==> src/rtl/mem_arbiter.sv <==
`default_nettype none
// ============================================================================
// Module   : mem_arbiter
// Brief    : Two-master arbiter for the external data memory port, with watchdog.
// Revision : 1.0
// ============================================================================
module mem_arbiter #(
    parameter int FIXED_PRIO     = 0,
    parameter int TIMEOUT_CYCLES = 255
) (
    input  logic        clk_i,
    input  logic        rst_i,
    input  logic        m0_req_i,
    input  logic        m0_we_i,
    input  logic [3:0]  m0_be_i,
    input  logic [31:0] m0_addr_i,
    input  logic [31:0] m0_wd_i,
    output logic [31:0] m0_rd_o,
    output logic        m0_ready_o,
    input  logic        m1_req_i,
    input  logic        m1_we_i,
    input  logic [3:0]  m1_be_i,
    input  logic [31:0] m1_addr_i,
    input  logic [31:0] m1_wd_i,
    output logic [31:0] m1_rd_o,
    output logic        m1_ready_o,
    output logic        mem_req_o,
    output logic        mem_we_o,
    output logic [3:0]  mem_be_o,
    output logic [31:0] mem_addr_o,
    output logic [31:0] mem_wd_o,
    input  logic [31:0] mem_rd_i,
    input  logic        mem_ready_i,
    output logic [1:0]  grant_o,
    output logic        timeout_o
);

    typedef enum logic [1:0] {
        IDLE   = 2'd0,
        GRANT0 = 2'd1,
        GRANT1 = 2'd2,
        ABORT  = 2'd3
    } state_t;

    localparam logic [15:0] TIMEOUT_LIMIT = 16'(TIMEOUT_CYCLES);
    localparam logic        TIMEOUT_EN    = (TIMEOUT_CYCLES != 0);
    localparam logic        ROUND_ROBIN   = (FIXED_PRIO == 0);

    state_t      state;
    logic        last;
    logic [15:0] wait_cnt;
    logic [15:0] wait_cnt_inc;
    logic        in_grant0;
    logic        in_grant1;
    logic        in_abort;

    assign wait_cnt_inc = wait_cnt + 16'd1;

    // 'last' is updated on entry to ABORT so that, while aborting, it already
    // names the port that must receive the error completion.
    always_ff @(posedge clk_i or posedge rst_i) begin
        if (rst_i) begin
            state    <= IDLE;
            last     <= 1'b1;
            wait_cnt <= '0;
        end else begin
            case (state)
                IDLE: begin
                    wait_cnt <= '0;
                    if (m0_req_i && m1_req_i) begin
                        state <= (!ROUND_ROBIN || last) ? GRANT0 : GRANT1;
                    end else if (m0_req_i) begin
                        state <= GRANT0;
                    end else if (m1_req_i) begin
                        state <= GRANT1;
                    end
                end
                GRANT0: begin
                    if (mem_ready_i) begin
                        last     <= 1'b0;
                        wait_cnt <= '0;
                        state    <= (ROUND_ROBIN && m1_req_i) ? GRANT1 : IDLE;
                    end else begin
                        wait_cnt <= wait_cnt_inc;
                        if (TIMEOUT_EN && (wait_cnt_inc == TIMEOUT_LIMIT)) begin
                            last  <= 1'b0;
                            state <= ABORT;
                        end
                    end
                end
                GRANT1: begin
                    if (mem_ready_i) begin
                        last     <= 1'b1;
                        wait_cnt <= '0;
                        state    <= (ROUND_ROBIN && m0_req_i) ? GRANT0 : IDLE;
                    end else begin
                        wait_cnt <= wait_cnt_inc;
                        if (TIMEOUT_EN && (wait_cnt_inc == TIMEOUT_LIMIT)) begin
                            last  <= 1'b1;
                            state <= ABORT;
                        end
                    end
                end
                ABORT: begin
                    state <= IDLE;
                end
                default: begin
                    state <= IDLE;
                end
            endcase
        end
    end

    assign in_grant0 = (state == GRANT0);
    assign in_grant1 = (state == GRANT1);
    assign in_abort  = (state == ABORT);

    always_comb begin
        mem_we_o   = 1'b0;
        mem_be_o   = '0;
        mem_addr_o = '0;
        mem_wd_o   = '0;
        if (in_grant0) begin
            mem_we_o   = m0_we_i;
            mem_be_o   = m0_be_i;
            mem_addr_o = m0_addr_i;
            mem_wd_o   = m0_wd_i;
        end else if (in_grant1) begin
            mem_we_o   = m1_we_i;
            mem_be_o   = m1_be_i;
            mem_addr_o = m1_addr_i;
            mem_wd_o   = m1_wd_i;
        end
    end

    assign mem_req_o  = in_grant0 | in_grant1;
    assign grant_o    = {in_grant1, in_grant0};
    assign timeout_o  = in_abort;
    assign m0_ready_o = (in_grant0 & mem_ready_i) | (in_abort & ~last);
    assign m1_ready_o = (in_grant1 & mem_ready_i) | (in_abort & last);
    assign m0_rd_o    = in_grant0 ? mem_rd_i : '0;
    assign m1_rd_o    = in_grant1 ? mem_rd_i : '0;

endmodule
`default_nettype wire

==> config.mk <==
export PLATFORM = ihp-sg13g2
export DESIGN_NAME = mem_arbiter
export DESIGN_NICKNAME = d
export VERILOG_FILES = /design/src/rtl/mem_arbiter.sv
export SDC_FILE = /design/constraint.sdc
export NUM_CORES = 1
export LEC_CHECK = 0
export ABC_AREA = 1
export CORE_UTILIZATION = 30
export CTS_CLUSTER_SIZE = 6
export DETAILED_ROUTE_END_ITERATION = 7
export DONT_BUFFER_PORTS = 1
export PLACE_DENSITY = 0.49
export SYNTH_ARGS = -nofsm -noshare
export SYNTH_HDL_FRONTEND = slang
export SYNTH_SLANG_ARGS = --single-unit
export TNS_END_PERCENT = 1
==> constraint.sdc <==
create_clock -name clk_i -period 3.45 [get_ports clk_i]
set_input_delay 0.8625 -clock clk_i [delete_from_list [all_inputs] [get_ports clk_i]]
set_output_delay 0.8625 -clock clk_i [all_outputs]
set_load 0.03 [all_outputs]
==> impl_results.md, run 1 <==
* Die Y at 154.7 µm
* Sink Count at 19
* Arrival time at the worst endpoint at 1.73 ns
* Number of buffers created by CTS at 5
* Max-slew violations at 0
* Ranking of synthesized cells by area: dfrbpq_1, o21ai_1, nand2_1
* Yosys reg bits at 19
* Final Util at 32.10%
* Layout fillers at 997
* Post_cts resized at 0
* Die area at 23,930 µm²
* Site Rows at 31
* Final period util at 75.23%
* Post-synthesis simple-gate area fraction at 38.37%
* Worst Hold Class: reg -> reg
* R2R cell count at 9
* TritonCTS clock tree: done
* Slack of the critical path at 0.8545 ns
* Largest family of logic cells by synthesized area: simple AND/OR/NAND/NOR gates
* Total power at 1674 µW
* Routability cong. at 0.7051
* Hold buffer count at CTS at 0
* Most frequent cells in the layout: inv_1, nand2_1, nor2_1
* Detailed Route Iter0 Violations at 159
* Min Tclk post-route at 2.595 ns
* Mean Syn Cell Area at 9.068 µm²
* CP required at 2.59 ns
* Delay-heaviest family, CP: buffers and inverters
* Pre-antenna DRT Iters at 4
* Final #Nets at 670
* Multi-input gate area at 2518 µm²
* Total gr overflow at 0
* Layout cell share with drive strength beyond 1 at 3.239%
* CP startpoint: state[1]
* Hold Fails Final Rpt at 0
* Most common cell after layout, fill and taps aside: inv_1
* RSZ-0062 raised after global routing: no
* VDD IR max at 0.007471 V
* Max transition margin at 82.16%
* Synth warnings at 1
* Compound-cell area share of the yosys netlist at 18.87%
* Pins over their fanout limit at 0
* Final setup violation count at 0
* Status: finished clean
* Buf+Inv Stages, Crit Path at 5
* Most area-hungry cell type in the Yosys netlist: dfrbpq_1
* Layout area overhead at 4.179%
* Worst-Margin Slew at 0.4474 ns
* Leak at 0.5945 µW
* Core area at 13,950 µm²
* Worst hold stages at 2
* Crit-path most repeated cell: buf_1
* Worst-path clk slew at 0.04 ns
* CTS H-tree depth at 2
* XOR/XNOR Fraction of Synth Area at 1.351%
* Via count at 2,910
* Largest net degree at the start of global routing at 9
* Worst hold margin at 0.3030 ns
* FMAX at 385.3 MHz
* I/O Pins at 314
* Initial Util at 30.81%
* Syn nets at 649
* PortBufs at 0
* Routed wire length per instance at 32.77 µm
* Critical path's slowest cell: nor2_1
* Die W at 154.7 µm
* WL final at 16,190 µm
* Hpwl dp at 14,780 µm
* Pwr Density at 373.9 nW/µm²
* Sequential-to-total area share from yosys stat at 21.65%
* Max_cap viols at 0
* Clk root buf: buf_4
* Final Skew at 0.004838 ns
* Vias in the first global route at 2,902
* TNS Setup at 0 ns
* Global-route wire length before repair at 22,980 µm
* Post-Synthesis Cell Area at 4298 µm²
* Reg2Reg Launch Point: state[1]
* Well Taps at 0
* ANT cells at 0
* CTS Buffer Depth at 2
* Clock latency on the worst-skew pair at 0.19 ns
* R2R Path End: wait_cnt[13]
* Register area at 930.8 µm²
* Multiplexer area fraction after synthesis at 0%
* Startpoint class of the critical path: flop
* Worst-path cell chain: inv_1 > nor2_1 > inv_1 > buf_1 > buf_1 > buf_1 > nor2_1
* Vias per cell at 5.891
* Synth top area share at 21.65%
* Worst Hold Launch: wait_cnt[12]
* Reg2reg setup slack at 1.54 ns
* WS Path Type: reg -> out
* CP max stage delay at 0.29 ns
* Antenna violations before repair at 0
* Post-route ant nets at 0
* Crit Path Max Fanout at 8
* Number of setup buffers added after CTS at 0
* Hold EP: wait_cnt[12]
* Syn Inst Count at 474
* GRT Resource Usage Total at 8.745%
* Library cells used by synthesis at 19
* Placement Setup Slack at 1.026 ns
* Crit end category: primary output
* Drt drc at 0
==> where the power goes <==
| part | total, µW | internal (µW) | switching, µW |
|---|---|---|---|
| sequential | 350 | 336 | 14.5 |
| clock | 106 | 54.1 | 51.5 |
| combinational | 1220 | 181 | 1040 |
| total | 1670 | 571 | 1100 |
==> kinds of logic (layout without fill, tap and decap cells) <==
group	Yosys count	count (layout)
AND/OR/NAND/NOR	215	215
buffers and inverters	148	168
AO/OA/AOI/OAI	88	88
flip-flops	19	19
XOR/XNOR	4	4
==> synthesized netlist by cell type <==
cell / n
o21ai_1: 81
a21oi_2: 1
nor3_2: 2
inv_1: 124
a221oi_1: 1
a22oi_1: 1
nand2_1: 99
buf_1: 24
nand2b_1: 2
nor3_1: 9
dfrbpq_1: 19
nor2_2: 1
nor2_1: 85
nor2b_1: 2
nand2_2: 7
xnor2_1: 4
nand3_1: 6
a21oi_1: 4
nand4_1: 2
==> how the worst max path moves through the flow <==
stage,endpoint,slack [ns],depth (start not counted)
after floorplan,m0_ready_o,1.39,2
after global placement,m1_rd_o[5],1.05,7
after detailed placement,m1_rd_o[9],1.03,7
after CTS,m1_rd_o[9],0.80,7
after global routing,m1_rd_o[23],0.66,7
final,m1_rd_o[20],0.85,7
==> flip-flops by register name, indices dropped and copies added (netlist names) <==
register / flops
wait_cnt: 16
last: 1
state: 2
==> cell type report <==
type                            count  share of cell area (%)
Timing Repair Buffer               38                   6.159
Sequential cell                    19                   20.79
Clock inverter                      1                  0.1216
Multi-Input combinational cell    307                   56.24
Inverter                          124                   15.07
Clock buffer                        5                   1.621
==> per-stage QoR <==
| stage | area (µm²) | instances |
|---|---|---|
| final | 4478 | 494 |
| after global routing | 4478 | 494 |
| after CTS | 4478 | 494 |
| after detailed placement | 4400 | 488 |
| after global placement | 4400 | 488 |
| after floorplan | 4298 | 474 |
==> worst min-delay path, cell delays in order, from the launching register on <==
cell,delay [ns]
dfrbpq_1,0.18
nand2_1,0.04
o21ai_1,0.05
==> per-layer routing <==
layer	global-route usage [%]	up-vias	wire length, µm
Metal4	0	0	561
Metal3	14.62	103	7619
Metal2	21.06	1353	8006
Metal5	0	-	0
Metal1	-	1454	-
Power figures use the tool's default switching activity.
==> inputs of run 2 (changes only) <==
--- a/config.mk
+++ b/config.mk
@@ -5,12 +5,12 @@
 export SDC_FILE = /design/constraint.sdc
 export NUM_CORES = 1
 export LEC_CHECK = 0
-export ABC_AREA = 1
+export ABC_AREA = 0
 export CORE_UTILIZATION = 30
 export CTS_CLUSTER_SIZE = 6
 export DETAILED_ROUTE_END_ITERATION = 7
 export DONT_BUFFER_PORTS = 1
-export PLACE_DENSITY = 0.49
+export PLACE_DENSITY = 0.51
 export SYNTH_ARGS = -nofsm -noshare
 export SYNTH_HDL_FRONTEND = slang
 export SYNTH_SLANG_ARGS = --single-unit
==> constraint.sdc (replaced) <==
create_clock -name clk_i -period 2.15 [get_ports clk_i]
set_input_delay 0.5375 -clock clk_i [delete_from_list [all_inputs] [get_ports clk_i]]
set_output_delay 0.5375 -clock clk_i [all_outputs]
set_load 0.03 [all_outputs]
==> impl_results.md, run 2 <==
* Status: finished clean
* Die Y at 152.3 µm
* Global-route wire length before repair at 22,530 µm
* Arrival time at the worst endpoint at 1.43 ns
* Leak at 0.5605 µW
* Post-route ant nets at 0
* Vias in the first global route at 2,784
* Vias per cell at 6.958
* Number of buffers created by CTS at 5
* TritonCTS clock tree: done
* Syn Inst Count at 382
* Most area-hungry cell type in the Yosys netlist: dfrbpq_1
* Clk root buf: buf_4
* Reg power frac at 18.4%
* Layout fillers at 905
* Number of setup buffers added after CTS at 0
* Startpoint class of the critical path: flop
* WL final at 16,130 µm
* Total gr overflow at 0
* Worst hold stages at 2
* Most common cell after layout, fill and taps aside: inv_1
* Syn nets at 557
* Layout area overhead at 8.875%
* Mean Syn Cell Area at 10.81 µm²
* Synth warnings at 1
* I/O Pins at 314
* Int Pwr at 1274 µW
* Final period util at 91.57%
* Initial Util at 31.22%
* Pre-antenna DRT Iters at 4
* FMAX at 507.9 MHz
* Synth top cells by count: inv_1, a22oi_1, and2_1
* Placement Setup Slack at 0.2112 ns
* Sw power at 1844 µW
* Pwr Density at 693.5 nW/µm²
* Die area at 23,200 µm²
* Clk network pwr share at 5.5%
* Library cells used by synthesis at 31
* CP required at 1.61 ns
* Max_cap viols at 0
* Worst Hold Class: reg -> reg
* Sink Count at 19
* Combinational share of power at 76.1%
* Via count at 2,818
* Hold Fails Final Rpt at 0
* Detailed Route Iter0 Violations at 134
* PortBufs at 0
* Ranking of synthesized cells by area: dfrbpq_1, a22oi_1, and2_1
* Largest net degree at the start of global routing at 11
* Yosys reg bits at 19
* Top flop regs: wait_cnt (16), state (2), last (1)
* Final setup violation count at 0
* R2R cell count at 6
* Synth top area share at 22.55%
* Most common cell in the synthesized netlist: inv_1
* Crit Path Max Fanout at 8
* Max transition margin at 86.25%
* Layout cell share with drive strength beyond 1 at 8.148%
* Final #Nets at 581
* Routability cong. at 0.7293
* Antenna violations before repair at 0
* Post-Synthesis Cell Area at 4130 µm²
* Pins over their fanout limit at 0
* Site Rows at 30
* Most frequent cells in the layout: inv_1, a22oi_1, and2_1
* Core area at 13,230 µm²
* CTS H-tree depth at 2
* Slack of the critical path at 0.1812 ns
* TNS Setup at 0 ns
* Worst-Margin Slew at 0.3448 ns
* Clock latency on the worst-skew pair at 0.19 ns
* Worst-path clk slew at 0.05 ns
* Crit end category: primary output
* ANT cells at 0
* Sw frac at 59.14%
* Final Util at 33.99%
* Hpwl dp at 14,560 µm
* Max-slew violations at 0
* Routed wire length per instance at 39.82 µm
* Largest register FFs at 16
* Die W at 152.3 µm
* Top reg by flops: wait_cnt
* GRT Resource Usage Total at 8.690%
* VDD IR max at 0.008076 V
* Well Taps at 0
* Final Skew at 0.007624 ns
* RSZ-0062 raised after global routing: no
* Drt drc at 0
* Min Tclk post-route at 1.969 ns
* Sequential-to-total area share from yosys stat at 22.55%
* Ys flop type: dfrbpq_1
* CTS Buffer Depth at 2
* WS Path Type: reg -> out
-- run 2: changes by cell type after synthesis, moves of 4 or more --
cell / before / now
a21oi_1: 4 / 15
a22oi_1: 1 / 72
and2_1: 0 / 65
buf_1: 24 / 14
buf_2: 0 / 14
inv_1: 124 / 81
nand2_1: 99 / 24
nand2_2: 7 / 1
nand4_1: 2 / 8
nor2_1: 85 / 13
o21ai_1: 81 / 10
xor2_1: 0 / 4
-- run 2: metal layers --
metal	wire (µm)	part of all wire (%)	track usage, %	up-vias
Metal5	0	0	0	-
Metal4	521	3.2	0	0
Metal3	7949	49	14.99	91
Metal2	7657	47	20.36	1405
Metal1	-	-	-	1322
-- run 2: final cells by class --
type                            count  area [µm²]  area share [%]
Clock inverter                      1       5.443          0.1211
Inverter                           82       453.6           10.09
Timing Repair Buffer               46       535.2           11.90
Multi-Input combinational cell    252        2498           55.57
Clock buffer                        5       72.58           1.614
Sequential cell                    19       930.8           20.70
-- run 2: critical path, stage by stage (launching register included) --
cell      delay [ns]
dfrbpq_1        0.23
inv_1           0.15
nand2_2         0.15
inv_4           0.10
buf_8           0.11
buf_4           0.09
buf_1           0.14
a22oi_1         0.11
inv_1           0.16
-- run 2: power by group through the flow --
stage	clock, µW	sequential, µW	combinational (µW)
3_5_place_dp	0	581	2370
4_1_cts	174	575	2380
6_report	170	574	2370
3_3_place_gp	0	581	2370
5_1_grt	188	580	2530
2_1_floorplan	0	562	1830
-- run 2: through the flow --
step | cells | hold slack, ns | total power [µW] | area, µm²
2_1_floorplan | 382 | 0.2823 | 2394 | 4130
3_3_place_gp | 398 | 0.3150 | 2948 | 4405
3_5_place_dp | 399 | 0.3173 | 2955 | 4413
4_1_cts | 405 | 0.3279 | 3130 | 4492
5_1_grt | 405 | 0.3647 | 3301 | 4496
6_report | 405 | 0.3233 | 3118 | 4496
-- run 2: what timing repair did --
action | 4_1_cts | 5_1_grt
hold buffers | 0 | 0
pin swaps | 0 | 0
setup endpoints to repair | 1 | 2
resized for setup | 1 | 1
-- run 2: logic make-up (layout without fill, tap and decap cells) --
kind of cell | after synthesis | count (layout) | synth area share, %
DFF | 19 | 19 | 22.55
AOI/OAI and AO/OA | 102 | 102 | 26.09
xor gates and xnor gates | 9 | 9 | 3.166
buffers and inverters | 111 | 134 | 16.97
muxes | 2 | 2 | 0.8793
and+or+nand+nor | 139 | 139 | 30.34
-- run 2: path summary, 6_finish.rpt --
path,slack [ns],from,endpoint
min in group asynchronous,0.61,rst_i,wait_cnt[0]
hold reg to reg,0.32,wait_cnt[12],wait_cnt[12]
setup / recovery,0.18,state[1],mem_addr_o[1]
max in group asynchronous,1.22,rst_i,wait_cnt[9]
setup reg to reg,0.48,wait_cnt[11],state[0]
hold / removal,0.32,wait_cnt[12],wait_cnt[12]
